### src/rtl/memory_write_buffer_if.sv
// Core-side load/store handshake bundle for memory_write_buffer.
// The master is the load/store stage. The slave is the buffer.
interface memory_write_buffer_if #(
    parameter int unsigned ADDR_WIDTH = 32,
    parameter int unsigned DATA_WIDTH = 32
);
    logic                  wr_valid;
    logic                  wr_ready;
    logic [ADDR_WIDTH-1:0] wr_addr;
    logic [DATA_WIDTH-1:0] wr_data;
    logic                  rd_valid;
    logic                  rd_ready;
    logic [ADDR_WIDTH-1:0] rd_addr;
    logic [DATA_WIDTH-1:0] rd_data;
    logic                  rd_data_valid;
    logic                  empty;

    modport master (
        output wr_valid, wr_addr, wr_data, rd_valid, rd_addr,
        input  wr_ready, rd_ready, rd_data, rd_data_valid, empty
    );

    modport slave (
        input  wr_valid, wr_addr, wr_data, rd_valid, rd_addr,
        output wr_ready, rd_ready, rd_data, rd_data_valid, empty
    );
endinterface

### src/rtl/memory_write_buffer.sv
// Store buffer in front of a single-port RAM. Writes are queued and drained when the port is
// free. Reads share the port and forward the youngest buffered data for their address.
module memory_write_buffer #(
    parameter int unsigned DEPTH      = 4,
    parameter int unsigned ADDR_WIDTH = 32,
    parameter int unsigned DATA_WIDTH = 32
) (
    input  logic                  clk,
    input  logic                  rst,
    memory_write_buffer_if.slave  core,
    output logic [ADDR_WIDTH-1:0] mem_a,
    output logic [DATA_WIDTH-1:0] mem_din,
    output logic                  mem_rw,
    input  logic [DATA_WIDTH-1:0] mem_dout
);
    localparam int unsigned PTR_W = $clog2(DEPTH);

    logic [ADDR_WIDTH-1:0] addr_q [DEPTH];
    logic [DATA_WIDTH-1:0] data_q [DEPTH];
    logic [PTR_W-1:0]      head_q, tail_q;
    logic [PTR_W:0]        count_q;

    logic                  rd_valid_q, hit_q;
    logic [DATA_WIDTH-1:0] fwd_q;

    logic                  full, push, drain, rd_accept;
    logic                  hit_d;
    logic [DATA_WIDTH-1:0] fwd_d;
    logic [PTR_W-1:0]      idx;

    assign full = (count_q == (PTR_W+1)'(DEPTH));

    always_comb begin
        rd_accept = core.rd_valid && !full && !rst;
        // A full buffer always wins the port so reads cannot starve the drain.
        drain     = !rst && (full || (!core.rd_valid && count_q != '0));
        push      = core.wr_valid && !full;
        mem_rw    = drain;
        mem_a     = '0;
        mem_din   = '0;
        if (drain) begin
            mem_a   = addr_q[head_q];
            mem_din = data_q[head_q];
        end else if (rd_accept) begin
            mem_a = core.rd_addr;
        end
    end

    // Scan oldest to youngest so the last match, the youngest write, wins.
    always_comb begin
        hit_d = 1'b0;
        fwd_d = '0;
        idx   = '0;
        for (int unsigned k = 0; k < DEPTH; k++) begin
            idx = head_q + PTR_W'(k);
            if (((PTR_W+1)'(k) < count_q) && (addr_q[idx] == core.rd_addr)) begin
                hit_d = 1'b1;
                fwd_d = data_q[idx];
            end
        end
    end

    always_ff @(posedge clk) begin
        if (rst) begin
            head_q     <= '0;
            tail_q     <= '0;
            count_q    <= '0;
            rd_valid_q <= 1'b0;
            hit_q      <= 1'b0;
            fwd_q      <= '0;
        end else begin
            if (push) begin
                addr_q[tail_q] <= core.wr_addr;
                data_q[tail_q] <= core.wr_data;
                tail_q         <= tail_q + 1'b1;
            end
            if (drain) begin
                head_q <= head_q + 1'b1;
            end
            case ({push, drain})
                2'b10:   count_q <= count_q + 1'b1;
                2'b01:   count_q <= count_q - 1'b1;
                default: count_q <= count_q;
            endcase
            rd_valid_q <= rd_accept;
            hit_q      <= hit_d;
            fwd_q      <= fwd_d;
        end
    end

    assign core.wr_ready      = !full;
    assign core.rd_ready      = !full && !rst;
    assign core.empty         = (count_q == '0);
    assign core.rd_data_valid = rd_valid_q;
    assign core.rd_data       = !rd_valid_q ? '0 : (hit_q ? fwd_q : mem_dout);
endmodule
### src/flat_wrapper.sv
// flat-port wrapper written by rule: the top's interface ports become plain ports
module memory_write_buffer_flat 
#(
    parameter int unsigned DEPTH      = 4,
    parameter int unsigned ADDR_WIDTH = 32,
    parameter int unsigned DATA_WIDTH = 32
)
  (clk, rst, mem_a, mem_din, mem_rw, mem_dout, core_wr_valid, core_wr_addr, core_wr_data, core_rd_valid, core_rd_addr, core_wr_ready, core_rd_ready, core_rd_data, core_rd_data_valid, core_empty);
  memory_write_buffer_if #(.ADDR_WIDTH(ADDR_WIDTH), .DATA_WIDTH(DATA_WIDTH)) core_i ();
  input  logic clk;
  input  logic rst;
  output logic [ADDR_WIDTH-1:0] mem_a;
  output logic [DATA_WIDTH-1:0] mem_din;
  output logic mem_rw;
  input  logic [DATA_WIDTH-1:0] mem_dout;
  input wire logic [$bits(core_i.wr_valid)-1:0] core_wr_valid;
  input wire logic [$bits(core_i.wr_addr)-1:0] core_wr_addr;
  input wire logic [$bits(core_i.wr_data)-1:0] core_wr_data;
  input wire logic [$bits(core_i.rd_valid)-1:0] core_rd_valid;
  input wire logic [$bits(core_i.rd_addr)-1:0] core_rd_addr;
  output wire logic [$bits(core_i.wr_ready)-1:0] core_wr_ready;
  output wire logic [$bits(core_i.rd_ready)-1:0] core_rd_ready;
  output wire logic [$bits(core_i.rd_data)-1:0] core_rd_data;
  output wire logic [$bits(core_i.rd_data_valid)-1:0] core_rd_data_valid;
  output wire logic [$bits(core_i.empty)-1:0] core_empty;
  assign core_i.wr_valid = core_wr_valid;
  assign core_i.wr_addr = core_wr_addr;
  assign core_i.wr_data = core_wr_data;
  assign core_i.rd_valid = core_rd_valid;
  assign core_i.rd_addr = core_rd_addr;
  assign core_wr_ready = core_i.wr_ready;
  assign core_rd_ready = core_i.rd_ready;
  assign core_rd_data = core_i.rd_data;
  assign core_rd_data_valid = core_i.rd_data_valid;
  assign core_empty = core_i.empty;
  memory_write_buffer #(.DEPTH(DEPTH), .ADDR_WIDTH(ADDR_WIDTH), .DATA_WIDTH(DATA_WIDTH)) u_core (.clk(clk), .rst(rst), .core(core_i), .mem_a(mem_a), .mem_din(mem_din), .mem_rw(mem_rw), .mem_dout(mem_dout));
endmodule
### config.mk
export PLATFORM = ihp-sg13g2
export DESIGN_NAME = memory_write_buffer_flat
export DESIGN_NICKNAME = d
export VERILOG_FILES = /design/src/rtl/memory_write_buffer_if.sv /design/src/rtl/memory_write_buffer.sv /design/src/flat_wrapper.sv
export SDC_FILE = /design/constraint.sdc
export NUM_CORES = 1
export LEC_CHECK = 0
export BUFFER_PORTS_ARGS = -buffer_cell sg13g2_buf_2
export CORE_ASPECT_RATIO = 1.25
export CORE_MARGIN = 35
export CORE_UTILIZATION = 60
export DETAILED_ROUTE_END_ITERATION = 10
export HOLD_SLACK_MARGIN = 0.1
export PLACE_DENSITY = 0.93
export SYNTH_ARGS = -nofsm -noshare
export SYNTH_HDL_FRONTEND = slang
export SYNTH_SLANG_ARGS = --single-unit
### constraint.sdc
create_clock -name clk -period 4.6 [get_ports clk]
set_input_delay 0.69 -clock clk [delete_from_list [all_inputs] [get_ports clk]]
set_output_delay 0.69 -clock clk [all_outputs]
set_load 0.02 [all_outputs]
# == Yosys cells after proc, flatten, opt, wreduce, memory -nomap -nowiden ==
# Memories as Yosys holds them, arrays and structs flattened. A register that Yosys moved wholly into a read port is not among the register bits.
# Index checks and enable logic that the tools add are counted.
# totals
wordCells,63
output_inout_bits,101
memories,2
mem_bits_rw,256
reg_bits,41
# mem_list
name,depth,word_bits,rd,rd_ports_with_merged_regs,wr,line,source
u_core.addr_q,4,32,4,1,1,memory_write_buffer.sv:18,logic [ADDR_WIDTH-1:0] addr_q [DEPTH];
u_core.data_q,4,32,4,1,1,memory_write_buffer.sv:19,logic [DATA_WIDTH-1:0] data_q [DEPTH];
# op_classes
n_reduce_logical,17
addsub,6
order_cmp,4
mux,21
n_eq_ne,7
# ops
operator,count
32-bit two-way mux,9
32-bit equality test,4
1-bit logical AND,10
2-bit two-way mux,4
1-bit two-way mux,7
1-bit by 3-bit < comparator with 1-bit output (first input constant),2
2-bit by 3-bit < comparator with 1-bit output (first input constant),2
3-bit case mux with 2 select lines,1
2-bit by 1-bit adder with 2-bit output (second input constant),2
2-bit adder (second input constant),2
3-bit by 1-bit adder with 3-bit output (second input constant),1
3-bit equality test (second input constant),1
1-bit logical NOT,3
3-bit logical NOT,1
3-bit nonzero test,1
3-bit by 1-bit subtractor with 3-bit output (second input constant),1
2-bit by 1-bit equality test with 1-bit output (second input constant),1
2-bit equality test (second input constant),1
2-bit nonzero test,1
1-bit logical OR,1

# == Logic depth before layout (Yosys ltp) ==
# Gate-level depths: netlist of the first run.
# An unclocked memory read counts as a cell.
# depth
word_depth,7
depth_mapped,15
depth_no_buf,9

# == Worst setup path after synthesis of the first run ==
# OpenSTA, ideal clock, no wires.
# synth_timing
kind,input-to-output
start,input port core_rd_valid
end,output port mem_din[22]
n_path_buf,5
path_stages,10
required_ps,3910
setup_slack_ps,2183
t_arrival_ps,1727
path_cell_list,buf_1 o21ai_1 nor2b_1 buf_1 nand2b_1 buf_2 inv_1 buf_2 buf_1 and2_1
# synth_via
elab_chain_cells,5
# synth_rtl
item,line,source
start: declaration,flat_wrapper.sv:19,input wire logic [$bits(core_i.rd_valid)-1:0] core_rd_valid;
1-bit logical NOT,memory_write_buffer.sv:36,drain = !rst && (full || (!core.rd_valid && count_q != '0));
1-bit logical AND,memory_write_buffer.sv:36,
1-bit logical OR,memory_write_buffer.sv:36,
1-bit logical AND,memory_write_buffer.sv:36,
via mem_rw,flat_wrapper.sv:14,output logic mem_rw;
32-bit two-way mux,memory_write_buffer.sv:41,if (drain) begin
end: declaration,flat_wrapper.sv:13,output logic [DATA_WIDTH-1:0] mem_din;
# The timed path passes the listed nets, and every way through them passes these cells.

# == Worst setup path in the final report of the first run ==
# layout_timing
start,register u_core.head_q[1]
end,register u_core.fwd_q[18]
# layout_via
elab_chain_cells,7
elab_cells_between_ends,14
cone_classes,add/sub (3); eq/ne (3); mux (3); reduce/logical (3); memory (2)
# layout_rtl
item,line,source
start: declaration,memory_write_buffer.sv:20,"logic [PTR_W-1:0] head_q, tail_q;"
start signal: assignment,memory_write_buffer.sv:78,head_q <= head_q + 1'b1;
2-bit by 1-bit adder with 2-bit output,memory_write_buffer.sv:55,idx = head_q + PTR_W'(k);
memory 4 x 32 bit,--,
32-bit equality test,memory_write_buffer.sv:56,if (((PTR_W+1)'(k) < count_q) && (addr_q[idx] == core.rd_addr)) begin
1-bit logical AND,memory_write_buffer.sv:56,
32-bit two-way mux (2 in series),memory_write_buffer.sv:56,
32-bit two-way mux (*),memory_write_buffer.sv:56,
end signal: assignment,memory_write_buffer.sv:87,fwd_q <= fwd_d;
end: declaration,memory_write_buffer.sv:24,logic [DATA_WIDTH-1:0] fwd_q;
# Mark *: on every way between the ends. The rest lies on a longest branch, timed or not.
# A chain may end at the register's enable or synchronous reset.

==> impl_results.md, run 1 <==
* Share of cells above drive strength 1 at between 10% and 20%
* Number of antenna diodes at 0
* Largest cells by area after synthesis: dfrbpq_1, mux2_1, mux4_1
* Initial antenna violation count at 0
* Cell Chain, Critical Path: buf_1 > buf_1 > buf_1 > buf_1 > buf_1 > mux4_1 > xor2_1 > nor4_1 > nand4_1 > a21o_1 > or3_1 > buf_1 > buf_1 > and4_1 > o21ai_1 > a21oi_1
* Post-layout util at roughly 69%
* Post-synth top cells: mux2_1, dfrbpq_1, buf_1, o21ai_1, mux4_1
* Status: complete, no violations
* Tap Cells at 0
* Number of H-tree levels at 3
* CP arrival at between 3 and 4 ns
* Via count at between 15000 and 20000
* Lkg Pwr at between 1500 and 2000 nW
* PortBufs at 232
* Hold Path Cell Cnt at 1
* Clk_skew at 0.00821 ns
* Critical Path Fanout Max at 8
* Max-cap violations at 0
* CP peak stage delay at approximately 0.3 ns
* Sequential cell area at roughly 15000 µm²
* Slew @ Worst Pin at slightly below 0.9 ns
* # hold bufs at CTS at 0
* CTS Buf Count at 47
* P&R area growth vs syn at 12.6%
* GPL Wtd Cong at 0.609
* Worst skew pair latency at 0.27 ns
* Worst Min Path Start: u_core.addr_q[0][0]$_DFFE_PP_
* Post-synthesis cell type count at 35
* Clock root cell: buf_16
* PnR worst setup slack at ~1.2 ns
* Die Y at 362 µm
* Fin Setup TNS at 0 ns
* DP Worst Slack at ~1.4 ns
* Metal3 WL at around 46 mm
* Share of the synthesized area in the top cell type at between 30 and 40%
* Total power at roughly 0.012 W
* Num rows at between 70 and 80
* Mean area per synthesized cell at between 15 and 20 µm²
* Number of global-route vias before repair at between 15000 and 20000
* FMAX at around 0.30 GHz
* Pins over their fanout limit at 0
* Die footprint at approximately 110000 µm²
* DRT iter0 DRCs at ~1600
* Nets at between 2000 and 3000
* DP Wirelength at a little over 80 mm
* Setup slack, reg-to-reg at between 1 and 1.5 ns
* Top FF cell, synth: dfrbpq_1
* WHS at between 0.3 and 0.4 ns
* DR WL Metal4 at 9.72 mm
* Die W at ~300 µm
* CP Launch Type: flop
* Final Setup Violations at 0
* Core area at approximately 67000 µm²
* Most common cell in the synthesized netlist: mux2_1
* Worst min-delay path category: reg2reg
* Post_cts resized at 0
* Slew HR at 65.2%
* Clk sinks at about 300
* IR drop worst, VDD at between 5 and 6 mV
* Syn Inst Count at about 2200
* Routed WL per cell at 37.5 µm
* Initial Utilization at 61.0%
* Synth area leader: dfrbpq_1
* Reg clk slew, reported paths at roughly 0.030 ns
* CTS tree: built
* Worst Reg-to-Reg Cells at 16
* Hold Path Sink: u_core.addr_q[0][0]$_DFFE_PP_
* Post-route ant nets at 0
* Footprint of the multi-input gates at around 23000 µm²
* YS warnings at 1
* Largest net degree at the start of global routing at 9
* Grt ovf at 0
* First-pass GRT wire length at 151 mm
* DRT Pass-1 Iters at 5
* Most frequent cell on the critical path: buf_1
* Worst Setup End Kind: flop
* Ports at 233
* Worst path slowest cell: mux4_1
* CP required at roughly 4.7 ns
* Final Hold Viols at 0
* Clk buf depth at 3
* Final Cycle Share at approximately three quarters
* Via-per-instance ratio at around 7.2
* Total wire length at roughly 100 mm
* Synth Register Bits at around 300
* Postcts setup bufs at 0
* Seq/Total Area, Yosys at between 30% and 40%
* Slew Viols, Final at 0
* CP Class: reg2reg
* Synth Cell Area at 40900 µm²
* Worst flop-to-flop path startpoint: u_core.head_q[1]$_SDFFE_PP0P_
* Minimum clock period at 3.36 ns
* # DRC at 0
* Metal2 Wirelength at ~46 mm
* Critical R2R Capture: u_core.fwd_q[18]$_SDFF_PP0_
* RSZ-0062 raised after global routing: false
* Total GRT Usage at 11.7%
* Fillers at 2800
* PwrDens at between 200 and 300 nW/µm²
[layout by cell type, fill, tap and decap left out, drive strengths merged]
master,count
nor4,16
nand4,20
nor2,88
nand3,19
and2,103
dfrbpq,299
nor2b,38
inv,83
a21o,14
a221oi,10
buf,520
nand2b,14
or4,39
or2,9
o21ai,131
and4,36
xor2,13
nor3,19
tiehi,299
a22oi,37
xnor2,95
and3,34
nand2,101
mux4,122
mux2,457
or3,2
a21oi,120
[state kept, by name, summed over array words and instances, names as in the netlist, named ones only]
signal / flops
u_core.data_q: 128
u_core.core.rd_data_valid: 1
u_core.hit_q: 1
u_core.head_q: 2
u_core.addr_q: 128
u_core.tail_q: 2
u_core.count_q: 3
u_core.fwd_q: 32
[routing by layer]
layer   part of all wire, %  global-route usage, %
Metal2                   45                   27.6
Metal5                 0.38                 0.0586
Metal4                  9.5                   1.30
Metal3                   45                   18.8
[worst max-delay path, delay by kind of cell, from the launching register on]
family,cells,cell delay (ns)
AO/OA/AOI/OAI,3,0.45
AND/OR/NAND/NOR,4,0.72
XOR/XNOR,1,0.11
flip-flops,1,0.19
buffers and inverters,7,1.45
multiplexers,1,0.30
[kinds of logic after synthesis]
logic type,Yosys count,synth area share (%)
mux,579,31.6
simple gates,538,12.6
buf+inv,367,8.72
compound gates,312,7.34
flops,299,35.8
xor+xnor,108,3.83
other cells,1,0.0177
[power by group]
group	total, W	switching (W)	internal (W)
registers	0.00504	0.000589	0.00446
logic	0.00497	0.00238	0.00259
clock network	0.00239	0.000808	0.00158
total	0.0124	0.00377	0.00863
[metrics by stage]
step / cell area, µm² / instances
final: 46100 / 2738
after global routing: 46100 / 2738
after CTS: 46100 / 2738
after detailed placement: 43800 / 2688
after global placement: 43800 / 2688
after floorplan: 43100 / 2502
[worst max path at each step]
stage / startpoint / endpoint / slack, ns / cells after the start
finish: u_core.head_q[1]$_SDFFE_PP0P_ / u_core.fwd_q[18]$_SDFF_PP0_ / 1.24 / 16
global route: u_core.head_q[1]$_SDFFE_PP0P_ / u_core.fwd_q[21]$_SDFF_PP0_ / 1.09 / 17
CTS: u_core.head_q[1]$_SDFFE_PP0P_ / u_core.fwd_q[18]$_SDFF_PP0_ / 1.33 / 16
detailed placement: u_core.head_q[1]$_SDFFE_PP0P_ / u_core.fwd_q[18]$_SDFF_PP0_ / 1.35 / 16
global placement: u_core.head_q[0]$_SDFFE_PP0P_ / u_core.fwd_q[18]$_SDFF_PP0_ / 1.56 / 15
floorplan: core_rd_valid / mem_din[22] / 2.18 / 10
[layout make-up]
class | count | share of cell area, %
Clock buffer | 50 | 4.92
Timing Repair Buffer | 470 | 8.32
Inverter | 83 | 0.985
Tie cell | 299 | 4.71
Multi-Input combinational cell | 1537 | 49.3
Sequential cell | 299 | 31.8
Power figures use the tool's default switching activity.
==> run 2, diff against run 1 <==
Settings changed: ABC_AREA set to 1, CORE_UTILIZATION 60 to 56, PLACE_DENSITY 0.93 to 0.91.
Clock period 4.6 ns to 3.05 ns, I/O delays scaled along.
==> impl_results.md, run 2 <==
* Status: complete, no violations
* PortBufs at 232 (unchanged)
* Family with the most delay on the worst path: buffers and inverters
* DRT iter0 DRCs at 2224 (+35%)
* Fin Setup TNS at 0 ns (unchanged)
* Clk_skew at 0.0127 ns (+0.00447 ns)
* Postcts setup bufs at 0 (unchanged)
* Nets at 4467 (+56%)
* Seq/Total Area, Yosys at 33.6% (-2.2 points)
* Clk sinks at 299 (unchanged)
* Worst path slowest cell: dfrbpq_1
* Post-synthesis compound-gate area fraction at 20.0% (+13 points)
* Post-synth top cells: nand2_1, o21ai_1, inv_1, a21oi_1, dfrbpq_1
* Post_cts resized at 0 (unchanged)
* Cell Chain, Critical Path: buf_1 > buf_1 > buf_1 > buf_1 > buf_1 > buf_1 > buf_1 > a21oi_1 > o21ai_1 > nand2_1 > nor2_1 > buf_2
* CP Launch Type: flop
* CP Class: reg2out
* Post-layout util at 64.2% (-4.5 points)
* Clock root cell: buf_16
* WP buf/inv at 8 (+1)
* DRT Pass-1 Iters at 5 (unchanged)
* Die Y at 382 µm (+5.5%)
* Total GRT Usage at 11.4% (-0.29 points)
* Largest cells by area after synthesis: dfrbpq_1, nand2_1, o21ai_1
* Synth Register Bits at 299 (unchanged)
* Synth Cell Area at 43600 µm² (+6.5%)
* Total wire length at 111 mm (+7.6%)
* Top FF cell, synth: dfrbpq_1
* # hold bufs at CTS at 0 (unchanged)
* Most common cell in the synthesized netlist: nand2_1
* Mean area per synthesized cell at 11.9 µm² (-36%)
* Syn Inst Count at 3668 (+66%)
* Pins over their fanout limit at 0 (unchanged)
* IR drop worst, VDD at 11.9 mV (+110%)
* CP required at 2.59 ns (-2.15 ns)
* Worst skew pair latency at 0.27 ns (about the same)
* CP arrival at 2.31 ns (-1.19 ns)
* Fillers at 4202 (+50%)
* DP Wirelength at 90.6 mm (+12%)
* Via count at 26200 (+33%)
* Routed WL per cell at 25.5 µm (-32%)
* Number of antenna diodes at 0 (unchanged)
* Slew @ Worst Pin at 0.615 ns (-0.258 ns)
* FMAX at 0.361 GHz
* # DRC at 0 (unchanged)
* Number of global-route vias before repair at 23800 (+26%)
* Via-per-instance ratio at 6.03 (-16%)
* Critical Path Fanout Max at 8 (unchanged)
* Most frequent cell on the critical path: buf_1
* Initial Utilization at 57.1% (-3.9 points)
* Tap Cells at 0 (unchanged)
* Grt ovf at 0 (unchanged)
* Share of cells above drive strength 1 at 9.55% (-0.97 points)
* Ports at 233 (unchanged)
* First-pass GRT wire length at 167 mm (+11%)
* Final Cycle Share at 90.9%
* Post-synthesis cell type count at 30 (-14%)
* P&R area growth vs syn at 12.4%
* GPL Wtd Cong at 0.560 (-8.1%)
* Share of the synthesized area in the top cell type at 33.6% (-2.2 points)
* Num rows at 81 (+6.6%)
* Post-route ant nets at 0 (unchanged)
* Minimum clock period at roughly 2.8 ns
* Clk buf depth at 3 (unchanged)
* Slew HR at 75.5% (+10 points)
* Final Setup Violations at 0 (unchanged)
* Initial antenna violation count at 0 (unchanged)
* RSZ-0062 raised after global routing: false
* Synth area leader: dfrbpq_1
* YS warnings at 1 (unchanged)
* Reg clk slew, reported paths at 0.03 ns (about the same)
* Xor/xnor share of the synthesized area at 1.37% (-2.5 points)
* Top flop regs: u_core.addr_q x128, u_core.data_q x128, u_core.fwd_q x32
* PwrDens at 299 nW/µm² (+11%)
* Lkg Pwr at 1930 nW (+16%)
* Number of H-tree levels at 3 (unchanged)
* Worst Setup End Kind: output port
* Die W at 319 µm (+5.2%)
* Worst min-delay path category: reg2reg
* Leading cell type in the layout, fill and taps excluded: nand2_1
* Multiplexer area fraction after synthesis at 0% (-32 points)
* Slew Viols, Final at 0 (unchanged)
* Largest net degree at the start of global routing at 9 (unchanged)
* Core area at 76300 µm² (+14%)
* Max-cap violations at 0 (unchanged)
* Die footprint at 122000 µm² (+11%)
* Main combinational cell family by area after synthesis: simple AND/OR/NAND/NOR gates
* CP peak stage delay at 0.24 ns (-0.06 ns)
* CTS tree: built
* CTS Buf Count at 47 (unchanged)
* Final Hold Viols at 0 (unchanged)
* Area share of and/or/nand/nor cells after synthesis at 31.5% (+19 points)
* Highest-count cells in the layout ignoring fill and taps: nand2_1, o21ai_1, buf_1, inv_1, a21oi_1
## run 2: cell types whose count changed after synthesis, moves of 39 or more
cell and change:
a21oi_1 +181, and2_1 -98, inv_1 +262, mux2_1 -456, mux4_1 -122, nand2_1 +1006
nand2_2 +53, nand2b_1 +106, nand3_1 +143, nor2_1 +127, o21ai_1 +420, or4_1 -39
xnor2_1 -57
## run 2: area by class of cell
class                           instances  area (µm²)  area share, %
Clock buffer                           50        2270           4.63
Inverter                              349        1940           3.96
Multi-Input combinational cell       2730       23000           47.0
Sequential cell                       299       14600           29.9
Tie cell                              299        2170           4.43
Timing Repair Buffer                  609        4900           10.0
## run 2: worst paths after layout
path / end / slack (ns) / start / cells after the start
setup / recovery: mem_din[18] / 0.28 / flop / 12
hold / removal: u_core.addr_q[0][21]$_DFFE_PP_ / 0.29 / u_core.addr_q[0][21]$_DFFE_PP_ / 2
setup reg to reg: u_core.fwd_q[8]$_SDFF_PP0_ / 0.38 / flop / 16
hold reg to reg: u_core.addr_q[0][21]$_DFFE_PP_ / 0.29 / u_core.addr_q[0][21]$_DFFE_PP_ / 2
## run 2: per-layer routing
layer,global-route usage (%),part of all wire [%],up-vias,routed length [µm]
Metal1,-,-,13000,-
Metal2,27.8,46,11600,50900
Metal3,18.2,44,1583,49100
Metal4,0.511,9.3,27,10200
Metal5,0.0530,0.26,-,287
## run 2: through the flow
stage / worst slack (ns) / power [W] / hold WS, ns / area [µm²] / std cells
2_1_floorplan: 1.17 / 0.00988 / 0.268 / 45700 / 3966
3_3_place_gp: 0.462 / 0.0108 / 0.278 / 46700 / 4286
3_5_place_dp: 0.447 / 0.0109 / 0.282 / 46700 / 4286
4_1_cts: 0.266 / 0.0145 / 0.290 / 49000 / 4336
5_1_grt: 0.0152 / 0.0153 / 0.317 / 49000 / 4336
6_report: 0.279 / 0.0146 / 0.288 / 49000 / 4336
## run 2: where the power goes
| group | total (W) | switching [W] | internal [W] |
|---|---|---|---|
| combinational | 0.00399 | 0.00260 | 0.00139 |
| sequential | 0.00704 | 0.000596 | 0.00644 |
| clock | 0.00361 | 0.00123 | 0.00238 |
## run 2: tightest hold or removal path, delay by kind of cell (launching register included)
family          cells  cell delay [ns]
compound gates      1             0.04
flops               1             0.17
simple gates        1             0.04
## run 2: cells by family (layout without fill, tap and decap cells)
| kind of cell | Yosys count | count (layout) |
|---|---|---|
| AOI/OAI and AO/OA | 932 | 932 |
| and+or+nand+nor | 1757 | 1757 |
| buffers and inverters | 638 | 1008 |
| xor gates and xnor gates | 41 | 41 |
| other | 1 | 299 |
| DFF | 299 | 299 |
==> run 3, diff against run 2 <==
Settings changed: ABC_AREA 1 to not set, CORE_UTILIZATION 56 to 55, PLACE_DENSITY 0.91 to 0.9, SETUP_SLACK_MARGIN set to 0.3.
==> impl_results.md, run 3 (synthesis results as in run 1) <==
* Status: complete, no violations
* Hold Path Cell Cnt at 1 (-1)
* Final Hold Viols at 0 (unchanged)
* CP peak stage delay at 0.31 ns (+0.07 ns)
* Critical Path Fanout Max at 8 (unchanged)
* Clk buf depth at 3 (unchanged)
* Number of antenna diodes at 0 (unchanged)
* Highest-count cells in the layout ignoring fill and taps: mux2_1, tiehi, dfrbpq_1, buf_2, buf_1
* Placed Cells incl. Taps at 2706 (-37%)
* PwrDens at 403 nW/µm² (+35%)
* Worst Setup End Kind: flop
* Via count at 19500 (-25%)
* PnR worst setup slack at 0.397 ns (+0.119 ns)
* Pins over their fanout limit at 0 (unchanged)
* CP arrival at 2.79 ns (+0.48 ns)
* P&R area growth vs syn at 13.5%
* Minimum clock period at 2.65 ns (-0.119 ns)
* Worst Reg-to-Reg Cells at 13 (-3)
* Nets at 2892 (-35%)
* Fin Setup TNS at 0 ns (unchanged)
* Critical path depth at 13 (+1)
* Worst skew pair latency at 0.27 ns (about the same)
* DP Wirelength at 81.3 mm (-10%)
* Die footprint at 118000 µm² (-3.5%)
* Lkg Pwr at 1990 nW (+3.0%)
* CTS Buf Count at 47 (unchanged)
* # DRC at 0 (unchanged)
* Largest net degree at the start of global routing at 9 (unchanged)
* Tap Cells at 0 (unchanged)
* Clock root cell: buf_16
* Clk_skew at 0.0101 ns (-0.00255 ns)
* Worst path slowest cell: nor4_1
* CP Launch Type: flop
* Family with the most delay on the worst path: buffers and inverters
* Dpl cell area at 44100 µm² (-5.6%)
* WP buf/inv at 5 (-3)
* Leading cell type in the layout, fill and taps excluded: mux2_1
* RSZ-0062 raised after global routing: true
* PortBufs at 232 (unchanged)
* Num rows at 79 (-2.5%)
* Final Cycle Share at 87.0% (-3.9 points)
* Final Setup Violations at 0 (unchanged)
* Grt ovf at 0 (unchanged)
* Via-per-instance ratio at 7.07 (+17%)
* Core area at 72800 µm² (-4.5%)
* Slew HR at 82.0% (+6.6 points)
* Most frequent cell on the critical path: buf_2
* Share of cells above drive strength 1 at 12.6% (+3.0 points)
* Max-cap violations at 0 (unchanged)
* Top flop regs: u_core.addr_q x128, u_core.data_q x128, u_core.fwd_q x32
* DRT iter0 DRCs at 1705 (-23%)
* FMAX at 0.377 GHz (+4.5%)
* DP Worst Slack at 0.396 ns (-0.0510 ns)
* Final non-filler cell area at 46400 µm² (-5.2%)
* First-pass GRT wire length at 147 mm (-12%)
* Slew Viols, Final at 0 (unchanged)
* DRT Pass-1 Iters at 5 (unchanged)
* Number of H-tree levels at 3 (unchanged)
* Clk sinks at 299 (unchanged)
* Total GRT Usage at 10.8% (-0.65 points)
* Post-route ant nets at 0 (unchanged)
* CP Class: reg2reg
* GPL Wtd Cong at 0.591 (+5.6%)
* Final std cells w/o fill at 2761 (-36%)
* Routed WL per cell at 36.8 µm (+44%)
* IR drop worst, VDD at 7.49 mV (-37%)
* Slew @ Worst Pin at 0.451 ns (-0.165 ns)
* Total wire length at 102 mm (-8.1%)
* CP required at 3.19 ns (+0.60 ns)
* Ports at 233 (unchanged)
* Cell Chain, Critical Path: buf_2 > buf_2 > buf_2 > mux4_1 > xnor2_1 > nor4_1 > nand4_1 > buf_2 > or3_1 > buf_1 > o21ai_1 > o21ai_1 > a21oi_1
* Initial antenna violation count at 0 (unchanged)
* Number of global-route vias before repair at 18500 (-22%)
* CTS tree: built
* Die Y at 375 µm (-1.8%)
* Worst min-delay path category: reg2reg
* Die W at 314 µm (-1.7%)
* Reg clk slew, reported paths at 0.03 ns (about the same)
* Initial Utilization at 56.2% (-0.94 points)
==> run 3: cell count changes in the layout (fill, tap and decap cells not counted), moves of 98 or more <==
cell	before	now
and2_1	5	103
nand2b_1	120	14
inv_1	344	82
nor2_1	215	88
o21ai_1	551	131
a21oi_1	301	120
nand3_1	162	19
mux2_1	0	456
mux4_1	0	122
nand2_1	1107	101
buf_1	350	205
==> run 3: where the power goes <==
group,switching [W],internal (W)
clock,0.00120,0.00238
sequential,0.000902,0.00672
combinational,0.00355,0.00396
total,0.00565,0.0131
==> run 3: path summary, 6_finish.rpt <==
kind	start	end	slack, ns
worst min-delay path	u_core.addr_q[0][11]$_DFFE_PP_	u_core.addr_q[0][11]$_DFFE_PP_	0.34
worst min register to register	u_core.addr_q[0][11]$_DFFE_PP_	u_core.addr_q[0][11]$_DFFE_PP_	0.34
worst max register to register	u_core.head_q[1]$_SDFFE_PP0P_	u_core.fwd_q[29]$_SDFF_PP0_	0.40
worst max-delay path	u_core.head_q[1]$_SDFFE_PP0P_	u_core.fwd_q[29]$_SDFF_PP0_	0.40
==> run 3: cell type report <==
type | instances | area, µm²
inverters | 83 | 454
clock buffers | 50 | 2270
tie cells | 299 | 2170
multi-input cells | 1537 | 22700
repair buffers | 493 | 4170
fillers | 3347 | 26400
flip-flops and latches | 299 | 14700
==> run 3: worst register-to-register path: cells and delay by family, from the launching register on <==
kind                      cells  stage delay [ns]
AOI/OAI and AO/OA             3             0.30
xor gates and xnor gates      1             0.11
buffers and inverters         5             0.93
DFF                           1             0.22
muxes                         1             0.18
and+or+nand+nor               3             0.78
==> run 3: metrics by stage <==
stage	util (%)	power (W)	hold slack (ns)
2_1_floorplan	-	0.0133	0.317
3_3_place_gp	60.5	0.0146	0.330
3_5_place_dp	60.5	0.0149	0.335
4_1_cts	63.6	0.0185	0.335
5_1_grt	63.7	0.0193	0.346
6_report	63.7	0.0187	0.344
==> run 3: routing by layer <==
layer   routed length [µm]  up-vias  global-route usage [%]
Metal4                8460       42                   0.692
Metal1                   -     9043                       -
Metal2               45600     9174                    25.3
Metal3               47300     1265                    17.7
Metal5                 276        -                 0.00872
==> run 3: timing repair <==
action	in CTS	in global routing
pin swaps	0	3
gates resized for setup	1	8
setup buffers	0	5
hold buffers	0	0
setup endpoints to repair	1	29
